==> src/rtl/bayer_mosaicing_if.sv <==
// axi4_stream_if: AXI4-Stream signal bundle with master and slave views.
interface axi4_stream_if #(
    parameter int TDATA_WIDTH = 8,
    parameter int TUSER_WIDTH = 1
);
    logic                     tvalid;
    logic                     tready;
    logic [TDATA_WIDTH-1:0]   tdata;
    logic [TDATA_WIDTH/8-1:0] tkeep;
    logic [TDATA_WIDTH/8-1:0] tstrb;
    logic                     tlast;
    logic [TUSER_WIDTH-1:0]   tuser;
    logic                     tid;
    logic                     tdest;
    modport master (output tvalid, tdata, tkeep, tstrb, tlast, tuser, tid, tdest, input tready);
    modport slave  (input tvalid, tdata, tkeep, tstrb, tlast, tuser, tid, tdest, output tready);
endinterface

==> src/rtl/bayer_mosaicing.sv <==
// bayer_mosaicing: keeps only the CFA colour at each pixel position of an RGB stream,
// producing a raw Bayer stream, and flags lines whose length differs from the frame's first line.
module bayer_mosaicing #(
    parameter int RAW_PX_WIDTH  = 10,
    parameter int MAX_LINE_SIZE = 1920
) (
    input  logic          clk_i,
    input  logic          rst_i,
    input  logic          en_i,
    input  logic [1:0]    pattern_i,
    axi4_stream_if.slave  rgb_video_i,
    axi4_stream_if.master raw_video_o,
    output logic          line_len_err_o
);
    localparam int RAW_TDATA_WIDTH = ((RAW_PX_WIDTH + 7) / 8) * 8;
    localparam int RGB_TDATA_WIDTH = ((3 * RAW_PX_WIDTH + 7) / 8) * 8;
    localparam int CW = $clog2(MAX_LINE_SIZE + 1);
    localparam logic [CW-1:0] MAX_CNT = CW'(MAX_LINE_SIZE);

    logic                       w_ready, w_acc, w_sof, w_last, w_row, w_col, w_en;
    logic                       w_is_g, w_is_r, w_ref_vld, w_unused;
    logic [1:0]                 w_pat;
    logic [RGB_TDATA_WIDTH-1:0] w_rgb;
    logic [RAW_PX_WIDTH-1:0]    w_g, w_b, w_r, w_px;
    logic [CW-1:0]              w_base, w_cnt;
    logic                       r_row_odd, r_col_odd, r_en, r_ref_vld;
    logic [1:0]                 r_pattern;
    logic [CW-1:0]              r_cnt, r_ref;
    logic                       r_tvalid, r_tlast, r_tuser, r_err;
    logic [RAW_TDATA_WIDTH-1:0] r_tdata;

    assign w_ready = !r_tvalid || raw_video_o.tready;
    assign w_acc   = rgb_video_i.tvalid && w_ready;
    assign w_sof   = rgb_video_i.tuser[0];
    assign w_last  = rgb_video_i.tlast;
    assign w_rgb   = rgb_video_i.tdata;
    assign w_g     = w_rgb[RAW_PX_WIDTH-1:0];
    assign w_b     = w_rgb[2*RAW_PX_WIDTH-1:RAW_PX_WIDTH];
    assign w_r     = w_rgb[3*RAW_PX_WIDTH-1:2*RAW_PX_WIDTH];
    assign w_unused = ^{w_rgb, rgb_video_i.tkeep, rgb_video_i.tstrb, rgb_video_i.tid, rgb_video_i.tdest};

    // A start-of-frame beat is always (0,0) and uses the settings sampled on it.
    assign w_row = !w_sof && r_row_odd;
    assign w_col = !w_sof && r_col_odd;
    assign w_en  = w_sof ? en_i : r_en;
    assign w_pat = w_sof ? pattern_i : r_pattern;

    // pattern[0] set means green sits off the diagonal; pattern[1] picks the row that holds red.
    assign w_is_g = w_pat[0] ? (w_row ^ w_col) : !(w_row ^ w_col);
    assign w_is_r = w_row ^ w_pat[1];
    assign w_px   = (!w_en || w_is_g) ? w_g : (w_is_r ? w_r : w_b);

    assign w_ref_vld = !w_sof && r_ref_vld;
    assign w_base    = w_sof ? '0 : r_cnt;
    assign w_cnt     = (w_base == MAX_CNT) ? MAX_CNT : w_base + CW'(1);

    assign rgb_video_i.tready = w_ready;
    assign raw_video_o.tvalid = r_tvalid;
    assign raw_video_o.tdata  = r_tdata;
    assign raw_video_o.tlast  = r_tlast;
    assign raw_video_o.tuser  = r_tuser;
    assign raw_video_o.tkeep  = '1;
    assign raw_video_o.tstrb  = '1;
    assign raw_video_o.tid    = 1'b0;
    assign raw_video_o.tdest  = 1'b0;
    assign line_len_err_o     = r_err;

    always_ff @(posedge clk_i or posedge rst_i) begin
        if (rst_i) begin
            r_tvalid  <= 1'b0;
            r_tdata   <= '0;
            r_tlast   <= 1'b0;
            r_tuser   <= 1'b0;
            r_err     <= 1'b0;
            r_row_odd <= 1'b0;
            r_col_odd <= 1'b0;
            r_en      <= 1'b0;
            r_pattern <= 2'b00;
            r_cnt     <= '0;
            r_ref     <= '0;
            r_ref_vld <= 1'b0;
        end else begin
            r_err <= 1'b0;
            if (w_ready) begin
                r_tvalid <= rgb_video_i.tvalid;
                r_tdata  <= RAW_TDATA_WIDTH'(w_px);
                r_tlast  <= w_last;
                r_tuser  <= w_sof;
            end
            if (w_acc) begin
                r_row_odd <= w_last ? !w_row : w_row;
                r_col_odd <= !w_last && !w_col;
                r_ref_vld <= w_last || w_ref_vld;
                if (w_sof) begin
                    r_en      <= en_i;
                    r_pattern <= pattern_i;
                end
                if (w_last) begin
                    r_cnt <= '0;
                    if (!w_ref_vld) r_ref <= w_cnt;
                    r_err <= w_ref_vld && (w_cnt != r_ref);
                end else begin
                    r_cnt <= w_cnt;
                    r_err <= (w_cnt == MAX_CNT) && (w_base != MAX_CNT);
                end
            end
        end
    end
endmodule

==> src/flat_wrapper.sv <==
// flat-port wrapper written by rule: the top's interface ports become plain ports
module bayer_mosaicing_flat 
#(
    parameter int RAW_PX_WIDTH  = 10,
    parameter int MAX_LINE_SIZE = 1920
)
  (clk_i, rst_i, en_i, pattern_i, line_len_err_o, rgb_video_i_tvalid, rgb_video_i_tdata, rgb_video_i_tkeep, rgb_video_i_tstrb, rgb_video_i_tlast, rgb_video_i_tuser, rgb_video_i_tid, rgb_video_i_tdest, rgb_video_i_tready, raw_video_o_tvalid, raw_video_o_tdata, raw_video_o_tkeep, raw_video_o_tstrb, raw_video_o_tlast, raw_video_o_tuser, raw_video_o_tid, raw_video_o_tdest, raw_video_o_tready);
  axi4_stream_if #(.TDATA_WIDTH(32), .TUSER_WIDTH(1)) rgb_video_i_i ();
  axi4_stream_if #(.TDATA_WIDTH(16), .TUSER_WIDTH(1)) raw_video_o_i ();
  input  logic clk_i;
  input  logic rst_i;
  input  logic en_i;
  input  logic [1:0] pattern_i;
  output logic line_len_err_o;
  input wire logic [$bits(rgb_video_i_i.tvalid)-1:0] rgb_video_i_tvalid;
  input wire logic [$bits(rgb_video_i_i.tdata)-1:0] rgb_video_i_tdata;
  input wire logic [$bits(rgb_video_i_i.tkeep)-1:0] rgb_video_i_tkeep;
  input wire logic [$bits(rgb_video_i_i.tstrb)-1:0] rgb_video_i_tstrb;
  input wire logic [$bits(rgb_video_i_i.tlast)-1:0] rgb_video_i_tlast;
  input wire logic [$bits(rgb_video_i_i.tuser)-1:0] rgb_video_i_tuser;
  input wire logic [$bits(rgb_video_i_i.tid)-1:0] rgb_video_i_tid;
  input wire logic [$bits(rgb_video_i_i.tdest)-1:0] rgb_video_i_tdest;
  output wire logic [$bits(rgb_video_i_i.tready)-1:0] rgb_video_i_tready;
  output wire logic [$bits(raw_video_o_i.tvalid)-1:0] raw_video_o_tvalid;
  output wire logic [$bits(raw_video_o_i.tdata)-1:0] raw_video_o_tdata;
  output wire logic [$bits(raw_video_o_i.tkeep)-1:0] raw_video_o_tkeep;
  output wire logic [$bits(raw_video_o_i.tstrb)-1:0] raw_video_o_tstrb;
  output wire logic [$bits(raw_video_o_i.tlast)-1:0] raw_video_o_tlast;
  output wire logic [$bits(raw_video_o_i.tuser)-1:0] raw_video_o_tuser;
  output wire logic [$bits(raw_video_o_i.tid)-1:0] raw_video_o_tid;
  output wire logic [$bits(raw_video_o_i.tdest)-1:0] raw_video_o_tdest;
  input wire logic [$bits(raw_video_o_i.tready)-1:0] raw_video_o_tready;
  assign rgb_video_i_i.tvalid = rgb_video_i_tvalid;
  assign rgb_video_i_i.tdata = rgb_video_i_tdata;
  assign rgb_video_i_i.tkeep = rgb_video_i_tkeep;
  assign rgb_video_i_i.tstrb = rgb_video_i_tstrb;
  assign rgb_video_i_i.tlast = rgb_video_i_tlast;
  assign rgb_video_i_i.tuser = rgb_video_i_tuser;
  assign rgb_video_i_i.tid = rgb_video_i_tid;
  assign rgb_video_i_i.tdest = rgb_video_i_tdest;
  assign rgb_video_i_tready = rgb_video_i_i.tready;
  assign raw_video_o_tvalid = raw_video_o_i.tvalid;
  assign raw_video_o_tdata = raw_video_o_i.tdata;
  assign raw_video_o_tkeep = raw_video_o_i.tkeep;
  assign raw_video_o_tstrb = raw_video_o_i.tstrb;
  assign raw_video_o_tlast = raw_video_o_i.tlast;
  assign raw_video_o_tuser = raw_video_o_i.tuser;
  assign raw_video_o_tid = raw_video_o_i.tid;
  assign raw_video_o_tdest = raw_video_o_i.tdest;
  assign raw_video_o_i.tready = raw_video_o_tready;
  bayer_mosaicing #(.RAW_PX_WIDTH(RAW_PX_WIDTH), .MAX_LINE_SIZE(MAX_LINE_SIZE)) u_core (.clk_i(clk_i), .rst_i(rst_i), .en_i(en_i), .pattern_i(pattern_i), .rgb_video_i(rgb_video_i_i), .raw_video_o(raw_video_o_i), .line_len_err_o(line_len_err_o));
endmodule
==> config.mk <==
export PLATFORM = ihp-sg13g2
export DESIGN_NAME = bayer_mosaicing_flat
export DESIGN_NICKNAME = d
export VERILOG_FILES = /design/src/rtl/bayer_mosaicing_if.sv /design/src/rtl/bayer_mosaicing.sv /design/src/flat_wrapper.sv
export SDC_FILE = /design/constraint.sdc
export NUM_CORES = 1
export LEC_CHECK = 0
export BUFFER_PORTS_ARGS = -buffer_cell sg13g2_buf_2
export CAP_MARGIN = 20
export CORE_MARGIN = 20
export CORE_UTILIZATION = 49
export DETAILED_ROUTE_END_ITERATION = 16
export HOLD_SLACK_MARGIN = 0.12
export PLACE_DENSITY = 0.8
export SLEW_MARGIN = 20
export SYNTH_ARGS = -nofsm -noshare
export SYNTH_HDL_FRONTEND = slang
export SYNTH_SLANG_ARGS = --single-unit
export TNS_END_PERCENT = 30
==> constraint.sdc <==
create_clock -name clk_i -period 1.21 [get_ports clk_i]
set_input_delay 0.1815 -clock clk_i [delete_from_list [all_inputs] [get_ports clk_i]]
set_output_delay 0.1815 -clock clk_i [all_outputs]
set_load 0.05 [all_outputs]
==> flow_summary.toml, run 1 <==
[clocking]
tritoncts = "built"
clock-root-buffer = "sg13g2_buf_4"
cts_made_buffers = 9
largest_buffer_count_on_any_clock_path = 2
clkSinkCount = 42
cts.reportedPaths.clkPinSlew_ps = 50
h_tree_depth = 3
clk-insertion-delay-late_ps = 230

[critical_path]
crit_arrival_ps = 1360
critical_path.n_buffers_inverters = 1
worst_r2r_startpoint = "u_core.r_cnt[2]"
slowest_delay_ps = 200
critical_path.top_delay_family = "simple AND/OR/NAND/NOR gates"
reg2reg_depth = 7
worst_path_most_repeated_cell = "sg13g2_and4_1"
critPathSlowestCell = "sg13g2_dfrbpq_1"
critical_path.cell_chain = "buf_2 > and4_1 > mux2_1 > xor2_1 > nor2_1 > and4_1 > a22oi_1"
largest_fanout_on_the_critical_path = 7
worstSetupEndpointType = "register"
regToRegEndpoint = "u_core.line_len_err_o"
ff2ff_setup_slack_ps = -30
cp_num_cells = 7
timing.critical_path.required_ps = 1320
worst-setup-path-type = "reg -> reg"
critPathLaunchType = "register"

[final_layout]
final_layout_size_suffix_gt1_frac = 0.227
final_util = 0.651
diodes_inserted = 0
syn_to_final_growth_pct = 25.1
final.fill_count = 468
nNetsFinal = 475

[floorplan]
fp.dieArea_um2 = 19600
rows = 25
die-height_um = 140
ios = 78
core_area_um2 = 9430
tap_cells = 0
chipWidth_um = 140
effective_utilization_at_floorplan = 0.520

[logic_synthesis]
synthCells = 297
yosys_warnings = 1
library_cell_occupying_the_most_area_in_the_post_synthesis_netlist = "sg13g2_dfrbpq_1"
yosysUniqueCellTypes = 32
yosysMostFrequentCell = "sg13g2_mux2_1"
synth_top_cell_area_share = 0.419
synth.yosys.seq_area_share = 0.419
syn-cell-area_um2 = 4910
syn-mean-instance-area_um2 = 16.5
ys_top_cells_by_area = "sg13g2_dfrbpq_1, sg13g2_mux2_1, sg13g2_o21ai_1"
yosys_register_bits = 42
netlist_top_cells_count = "sg13g2_mux2_1, sg13g2_dfrbpq_1, sg13g2_nand2_1, sg13g2_buf_1, sg13g2_o21ai_1"
synth_top_flop_cell = "sg13g2_dfrbpq_1"

[job]
cap_violations = 0

[routing]
drcViolationCount = 0
drt_wl_total_um = 10200
vias = 2450
starting_drt_drc_count = 133
routed_via_density = 5.72
routedLengthmetal2_um = 5960
final_antenna_net_count = 0
wire_length_per_cell_after_detailed_routing_um = 23.9
dr_wl_metal3_um = 3890
dr.pass1.iters = 4
wl_metal4_um = 368

[global_routing]
grt_pass1_vias = 2483
global_route.overflow_total = 0
grt_pass1_wl_um = 16000
antenna_found_initial = 0
maximum_number_of_pins_on_one_net_before_global_route_repair = 9
gr-usage-all-layers = 0.0735

[sta]
min_period_ps = 1240
max_slew_margin = 0.904
final.period_utilization = 1.03
postLayoutSetupSlackWorst_ps = -34.7
setup_viol = 3
max_clock_freq_mhz = 803
rsz_0062_raised_after_global_routing = "yes"
hold_viol_final = 0
timing.clock.skew_ps = 6.21
tightest_slew_ps = 240
drv_slew = 0
fanout_violations = 0

[place]
gp_congestion = 0.533
dp_hpwl_um = 8240
portBuffers = 53

[worst_hold_path]
min_path_type = "in -> reg"
min_from = "pattern_i[1]"
hold_path_depth = 2
min_to = "u_core.r_pattern[1]"

[outcome]
run_status = "finished, violations left"
violations = "setup timing"

[power_and_ir_drop]
cellLeakagePower_nw = 245
power_per_cell_area_nw_per_um2 = 589
fin_total_pwr_mw = 3.62
peakVddDrop_mv = 8.77
==> where the power goes <==
part           total, mW  internal [mW]  switching (mW)
registers           2.13           2.06          0.0655
clock network      0.632          0.289           0.343
logic              0.859          0.403           0.456
==> worst max path at each step <==
stage                           start                     to  slack, ps
floorplan           rgb_video_i_tuser  u_core.line_len_err_o        -20
global placement      u_core.r_cnt[2]  u_core.line_len_err_o        -40
detailed placement  rgb_video_i_tuser  u_core.line_len_err_o        -80
CTS                   u_core.r_cnt[3]  u_core.line_len_err_o        -60
global route          u_core.r_cnt[3]  u_core.line_len_err_o       -100
finish                u_core.r_cnt[2]  u_core.line_len_err_o        -30
==> layout make-up <==
class	instances	area [µm²]	area share
tie cells	12	87.1	0.0142
clock buffers	9	131	0.0213
multi-input cells	210	2520	0.410
clock inverters	6	32.7	0.00532
repair buffers	137	1250	0.203
inverters	12	65.3	0.0106
flip-flops and latches	42	2060	0.336
==> timing repair <==
item	CTS	global route
setup buffers	1	2
gates resized for setup	5	8
hold buffers	1	0
pin swaps	5	7
endpoints found under the setup margin	7	19
hold endpoints to repair	1	0
cloned	0	0
==> state kept, by name, summed over array words and instances, names as in the netlist, 2 cells and up <==
signal	count
u_core.raw_video_o.tdata	10
u_core.r_ref	11
u_core.r_cnt	11
u_core.r_pattern	2
==> metrics by stage <==
step	hold WS, ps	instance area (µm²)	setup WS [ps]	std cells	TNS (ps)
finish	148	6140	-34.7	428	-38.9
global placement	289	5890	-36.5	409	-36.5
detailed placement	291	5890	-84.6	409	-208
global route	128	6140	-105	428	-697
CTS	139	6090	-55.5	426	-55.5
floorplan	273	4990	-17.5	307	-72.0
==> kinds of logic (layout without fill, tap and decap cells) <==
| logic type | Yosys count | in the layout | share of synthesized area |
|---|---|---|---|
| xor gates and xnor gates | 14 | 14 | 0.0414 |
| buffers and inverters | 43 | 164 | 0.0713 |
| other | 2 | 12 | 0.00296 |
| AOI/OAI and AO/OA | 48 | 48 | 0.0986 |
| and+or+nand+nor | 103 | 103 | 0.200 |
| DFF | 42 | 42 | 0.419 |
| muxes | 45 | 45 | 0.166 |
==> placed cells by master (no fill, tap or decap), types with 9 or more instances in the layout <==
| cell type | count |
|---|---|
| sg13g2_inv_1 | 18 |
| sg13g2_nand2_1 | 26 |
| sg13g2_nor2_1 | 16 |
| sg13g2_xnor2_1 | 10 |
| sg13g2_buf_2 | 66 |
| sg13g2_nor3_1 | 9 |
| sg13g2_dfrbpq_1 | 40 |
| sg13g2_o21ai_1 | 24 |
| sg13g2_mux2_1 | 45 |
| sg13g2_buf_4 | 17 |
| sg13g2_buf_1 | 58 |
| sg13g2_a21o_1 | 10 |
==> layer usage <==
layer   track usage  share of wire
Metal2        0.207           0.58
Metal3       0.0986           0.38
Metal4      0.00239          0.036
Metal5            0        0.00020
Note: power is estimated with default switching activity, not from simulation.
==> inputs of run 2 (changes only) <==
CORE_MARGIN = 22   (was 20)
==> run 2 against run 1 <==
Compared with the run above: non-clock buffer count is 7 higher; via count grew 2.6%; largest power group unchanged; cell count increased by 1.6%; setup slack lost 76 ps; combinational power is 1% higher; clock skew grew 3.7 ps; maximum frequency is 5.8% lower; design area is 0.68% higher; largest cell class unchanged; sequential cell count stayed put; core utilization shrank 2.1 points; the run still ends with setup timing unresolved.
==> flow_summary.toml, run 2 (same netlist as run 1, synthesis figures left out) <==
[routing]
dr.pass1.iters = 4
routedLengthmetal2_um = 6070
dr_wl_metal3_um = 4180
wl_metal4_um = 532
routed_via_density = 5.78
final_antenna_net_count = 0
vias = 2514
starting_drt_drc_count = 193
drcViolationCount = 0
drt_wl_total_um = 10800
wire_length_per_cell_after_detailed_routing_um = 24.8

[clocking]
cts_made_buffers = 9
clkSinkCount = 42
cts.reportedPaths.clkPinSlew_ps = 40
tritoncts = "built"
clk-insertion-delay-late_ps = 230
largest_buffer_count_on_any_clock_path = 2
clock-root-buffer = "sg13g2_buf_4"
h_tree_depth = 3

[power_and_ir_drop]
power_per_cell_area_nw_per_um2 = 586
sw_frac_of_total = 0.239
peakVddDrop_mv = 5.29
seqPwrFrac = 0.587
cellLeakagePower_nw = 262
combinationalPowerShare = 0.241
power_report.internal_total_mw = 2.75
p_clk_frac = 0.172
switchingPower_mw = 0.864

[final_layout]
diodes_inserted = 0
final_layout_size_suffix_gt1_frac = 0.239
finish.instance_area_um2 = 6180
most_frequent_standard_cell_in_the_layout_excluding_fill_and_tap_cells = "sg13g2_buf_2"
layout_common_cells = "sg13g2_buf_2, sg13g2_buf_1, sg13g2_mux2_1"
nNetsFinal = 482
syn_to_final_growth_pct = 25.9
final.fill_count = 522
final-instance-count-excl-fill = 435

[critical_path]
slowest_delay_ps = 200
worst_r2r_startpoint = "u_core.r_cnt[1]"
worstSetupEndpointType = "register"
critPathSlowestCell = "sg13g2_dfrbpq_2"
critical_path.n_buffers_inverters = 2
critical_path.top_delay_family = "simple AND/OR/NAND/NOR gates"
crit_arrival_ps = 1410
worst_path_most_repeated_cell = "sg13g2_and4_1"
largest_fanout_on_the_critical_path = 5
worst-setup-path-type = "reg -> reg"
critPathLaunchType = "register"
critical_path.cell_chain = "buf_1 > buf_2 > and4_1 > mux2_1 > xor2_1 > nor2_2 > and4_1 > a22oi_1"
worst_setup_path_startpoint = "u_core.r_cnt[1]"
timing.critical_path.required_ps = 1300

[floorplan]
chipWidth_um = 144
rows = 26
fp.dieArea_um2 = 20800
die-height_um = 144
ios = 78
effective_utilization_at_floorplan = 0.500
tap_cells = 0
core_area_um2 = 9810

[global_routing]
antenna_found_initial = 0
gr-usage-all-layers = 0.0697
grt_pass1_vias = 2552
global_route.overflow_total = 0
grt_pass1_wl_um = 16400
maximum_number_of_pins_on_one_net_before_global_route_repair = 9

[sta]
max_slew_margin = 0.902
tightest_slew_ps = 246
drv_slew = 0
setup_total_negative_slack_ps = -172
min_period_ps = 1320
final.period_utilization = 1.09
hold_viol_final = 0
fanout_violations = 0
postLayoutSetupSlackWorst_ps = -111
timing.clock.skew_ps = 9.91
rsz_0062_raised_after_global_routing = "yes"
hold_slack_ps = 156
max_clock_freq_mhz = 757
setup_viol = 2

[place]
portBuffers = 53
placed_cells_incl_taps = 409
postPlaceCellArea_um2 = 5860
dp_hpwl_um = 8530
gp_congestion = 0.518

[outcome]
run_status = "finished, violations left"
violations = "setup timing"

[job]
cap_violations = 0

[worst_hold_path]
min_from = "pattern_i[1]"
min_path_type = "in -> reg"
==> run 2: per-stage QoR <==
step / worst slack, ps / power, mW / utilization
after floorplan: -17.5 / 2.74 / -
after global placement: -67.2 / 2.96 / 0.597
after detailed placement: -90.1 / 2.99 / 0.597
after CTS: -25.3 / 3.63 / 0.626
after global routing: -171 / 3.77 / 0.630
final: -111 / 3.62 / 0.630
==> run 2: metal layers <==
metal / share of wire / track usage / up-vias
Metal5: 0 / 0 / -
Metal4: 0.049 / 0.00396 / 0
Metal3: 0.39 / 0.0935 / 66
Metal2: 0.56 / 0.195 / 1134
Metal1: - / - / 1314
==> run 2: power groups by stage <==
stage	clock network, mW	logic (mW)	registers (mW)
6_report	0.622	0.871	2.13
2_1_floorplan	0	0.464	2.27
5_1_grt	0.702	0.929	2.14
4_1_cts	0.640	0.862	2.13
3_5_place_dp	0	0.846	2.15
3_3_place_gp	0	0.820	2.14
==> run 2: path summary, 6_finish.rpt <==
path                                                to  slack [ps]  depth (start not counted)
setup / recovery                 u_core.line_len_err_o        -110                          8
hold / removal                     u_core.r_pattern[1]         160                          2
setup reg to reg                 u_core.line_len_err_o        -110                          8
hold reg to reg                        u_core.r_ref[0]         300                          2
max in group asynchronous             u_core.r_ref[10]         600                          3
min in group asynchronous  u_core.raw_video_o.tdata[6]         300                          2
==> run 2: timing repair <==
action                     in CTS  in global routing
setup buffers                   9                  5
hold buffers                    1                  0
setup endpoints to repair      11                 17
pin swaps                      21                 11
hold endpoints to repair        1                  0
resized for setup              13                  9
==> run 2: cell type report <==
class | count | area, µm² | share of cell area
clock buffer | 9 | 131 | 0.0211
clock inverter | 6 | 32.7 | 0.00528
tie | 12 | 87.1 | 0.0141
inverter | 12 | 67.1 | 0.0109
timing repair buffer | 144 | 1270 | 0.206
multi-input combinational | 210 | 2530 | 0.409
sequential | 42 | 2070 | 0.334
==> inputs of run 3 (changes only) <==
MAX_ROUTING_LAYER = Metal4   (was default)
SKIP_CTS_REPAIR_TIMING = 1   (was default)
==> run 3 against run 2 <==
Compared with the run above: the run still ends with setup timing unresolved; routed wire length decreased by 1.7%; core utilization decreased by 0.28 points; highest routed layer unchanged; critical path depth unchanged; die area unchanged.
==> flow_summary.toml, run 3 (same netlist as run 1, synthesis figures left out) <==
[critical_path]
slowest_delay_ps = 200
worstSetupEndpointType = "register"
critPathLaunchType = "register"
critical_path.cell_chain = "nand3b_1 > buf_1 > nor3_2 > buf_2 > mux2_1 > o21ai_1 > nor4_2 > a22oi_1"
largest_fanout_on_the_critical_path = 4
critPathSlowestCell = "sg13g2_dfrbpq_2"
reg2reg_depth = 8
crit_arrival_ps = 1390
worst_r2r_startpoint = "u_core.r_cnt[6]"
timing.critical_path.required_ps = 1300
worst-setup-path-type = "reg -> reg"
ff2ff_setup_slack_ps = -90
regToRegEndpoint = "u_core.line_len_err_o"

[final_layout]
most_frequent_standard_cell_in_the_layout_excluding_fill_and_tap_cells = "sg13g2_buf_2"
ff_latch_area_um2 = 2070
total_area_of_multi_input_combinational_cells_um2 = 2520
final.fill_count = 521
final_layout_size_suffix_gt1_frac = 0.233
diodes_inserted = 0
syn_to_final_growth_pct = 25.4
final-instance-count-excl-fill = 434
layout_common_cells = "sg13g2_buf_2, sg13g2_buf_1, sg13g2_mux2_1"
finish.instance_area_um2 = 6150
nNetsFinal = 481

[global_routing]
grt_pass1_wl_um = 15800
gr-usage-all-layers = 0.0937
global_route.peak_usage_layer = "Metal2"
global_route.overflow_total = 0
groute.layer.metal3.usage = 0.0931
grt_pass1_vias = 2493
maximum_number_of_pins_on_one_net_before_global_route_repair = 9
grt_use_metal2 = 0.186
grt_use_metal4 = 0.00242
antenna_found_initial = 0

[routing]
drcViolationCount = 0
dr.pass1.iters = 4
routedLengthmetal2_um = 5940
final_antenna_net_count = 0
wl_metal4_um = 543
vias = 2485
drt_wl_total_um = 10600
routed_via_density = 5.73
starting_drt_drc_count = 168
wire_length_per_cell_after_detailed_routing_um = 24.4
dr_wl_metal3_um = 4120

[power_and_ir_drop]
p_clk_frac = 0.172
power_per_cell_area_nw_per_um2 = 588
seqPwrFrac = 0.588
power_report.internal_total_mw = 2.75
peakVddDrop_mv = 5.47
switchingPower_mw = 0.864
sw_frac_of_total = 0.239
fin_total_pwr_mw = 3.62
cellLeakagePower_nw = 263
combinationalPowerShare = 0.240

[clocking]
clk-insertion-delay-late_ps = 230
cts.reportedPaths.clkPinSlew_ps = 50
largest_buffer_count_on_any_clock_path = 2
cts_made_buffers = 9
h_tree_depth = 3
tritoncts = "built"
clkSinkCount = 42
clock-root-buffer = "sg13g2_buf_4"

[floorplan]
die-height_um = 144
fp.dieArea_um2 = 20800
core_area_um2 = 9810
chipWidth_um = 144
ios = 78
effective_utilization_at_floorplan = 0.500
rows = 26
tap_cells = 0

[sta]
postLayoutSetupSlackWorst_ps = -87.3
final.period_utilization = 1.07
hold_viol_final = 0
max_clock_freq_mhz = 771
drv_slew = 0
hold_slack_ps = 152
timing.clock.skew_ps = 7.62
tightest_slew_ps = 236
min_period_ps = 1300
fanout_violations = 0
rsz_0062_raised_after_global_routing = "yes"
setup_total_negative_slack_ps = -117
setup_viol = 5
max_slew_margin = 0.906

[place]
portBuffers = 53
gp_congestion = 0.642
dp_hpwl_um = 8530
postPlaceCellArea_um2 = 5860
placed_cells_incl_taps = 409

[job]
cap_violations = 0

[worst_hold_path]
min_from = "pattern_i[1]"
min_path_type = "in -> reg"
min_to = "u_core.r_pattern[1]"
hold_path_depth = 2

[outcome]
run_status = "finished, violations left"
violations = "setup timing"
[run 3: changes by cell type in the layout (fill, tap and decap cells not counted), sizes merged]
| cell | delta |
|---|---|
| buf | -1 |
[run 3: per-layer routing]
metal | share of wire | up-vias
Metal5 | 0 | -
Metal2 | 0.56 | 1100
Metal1 | - | 1311
Metal3 | 0.39 | 74
Metal4 | 0.051 | 0
[run 3: final cells by class]
cell class | instances | share of cell area
clock buffer | 9 | 0.0212
clock inverter | 6 | 0.00531
inverter | 12 | 0.0109
multi-input combinational | 210 | 0.410
sequential | 42 | 0.336
tie | 12 | 0.0142
timing repair buffer | 143 | 0.202
[run 3: through the flow]
| stage | setup slack [ps] | util |
|---|---|---|
| finish | -87.3 | 0.627 |
| global route | -198 | 0.627 |
| CTS | -101 | 0.614 |
| detailed placement | -90.1 | 0.597 |
| global placement | -67.2 | 0.597 |
| floorplan | -17.5 | - |
[run 3: critical path: cells and delay by family, from the launching register on]
| family | cells | cell delay, ps |
|---|---|---|
| buffers and inverters | 2 | 230 |
| AO/OA/AOI/OAI | 2 | 220 |
| multiplexers | 1 | 160 |
| flip-flops | 1 | 200 |
| AND/OR/NAND/NOR | 3 | 350 |
[run 3: worst max-delay path by stage]
stage                                 start                     to  slack, ps  cells past startpoint
after global routing        u_core.r_cnt[2]  u_core.line_len_err_o       -200                      8
after CTS                   u_core.r_cnt[2]  u_core.line_len_err_o       -100                      8
after detailed placement  rgb_video_i_tuser  u_core.line_len_err_o        -90                      8
after floorplan           rgb_video_i_tuser  u_core.line_len_err_o        -20                      7
final                       u_core.r_cnt[6]  u_core.line_len_err_o        -90                      8
after global placement    rgb_video_i_tuser  u_core.line_len_err_o        -70                      9
[run 3: power groups by stage]
stage          Sequential [mW]  Combinational, mW  Clock [mW]
6_report                  2.13              0.869       0.622
4_1_cts                   2.12              0.848       0.640
3_5_place_dp              2.15              0.846           0
5_1_grt                   2.14              0.925       0.698
2_1_floorplan             2.27              0.464           0
3_3_place_gp              2.14              0.820           0
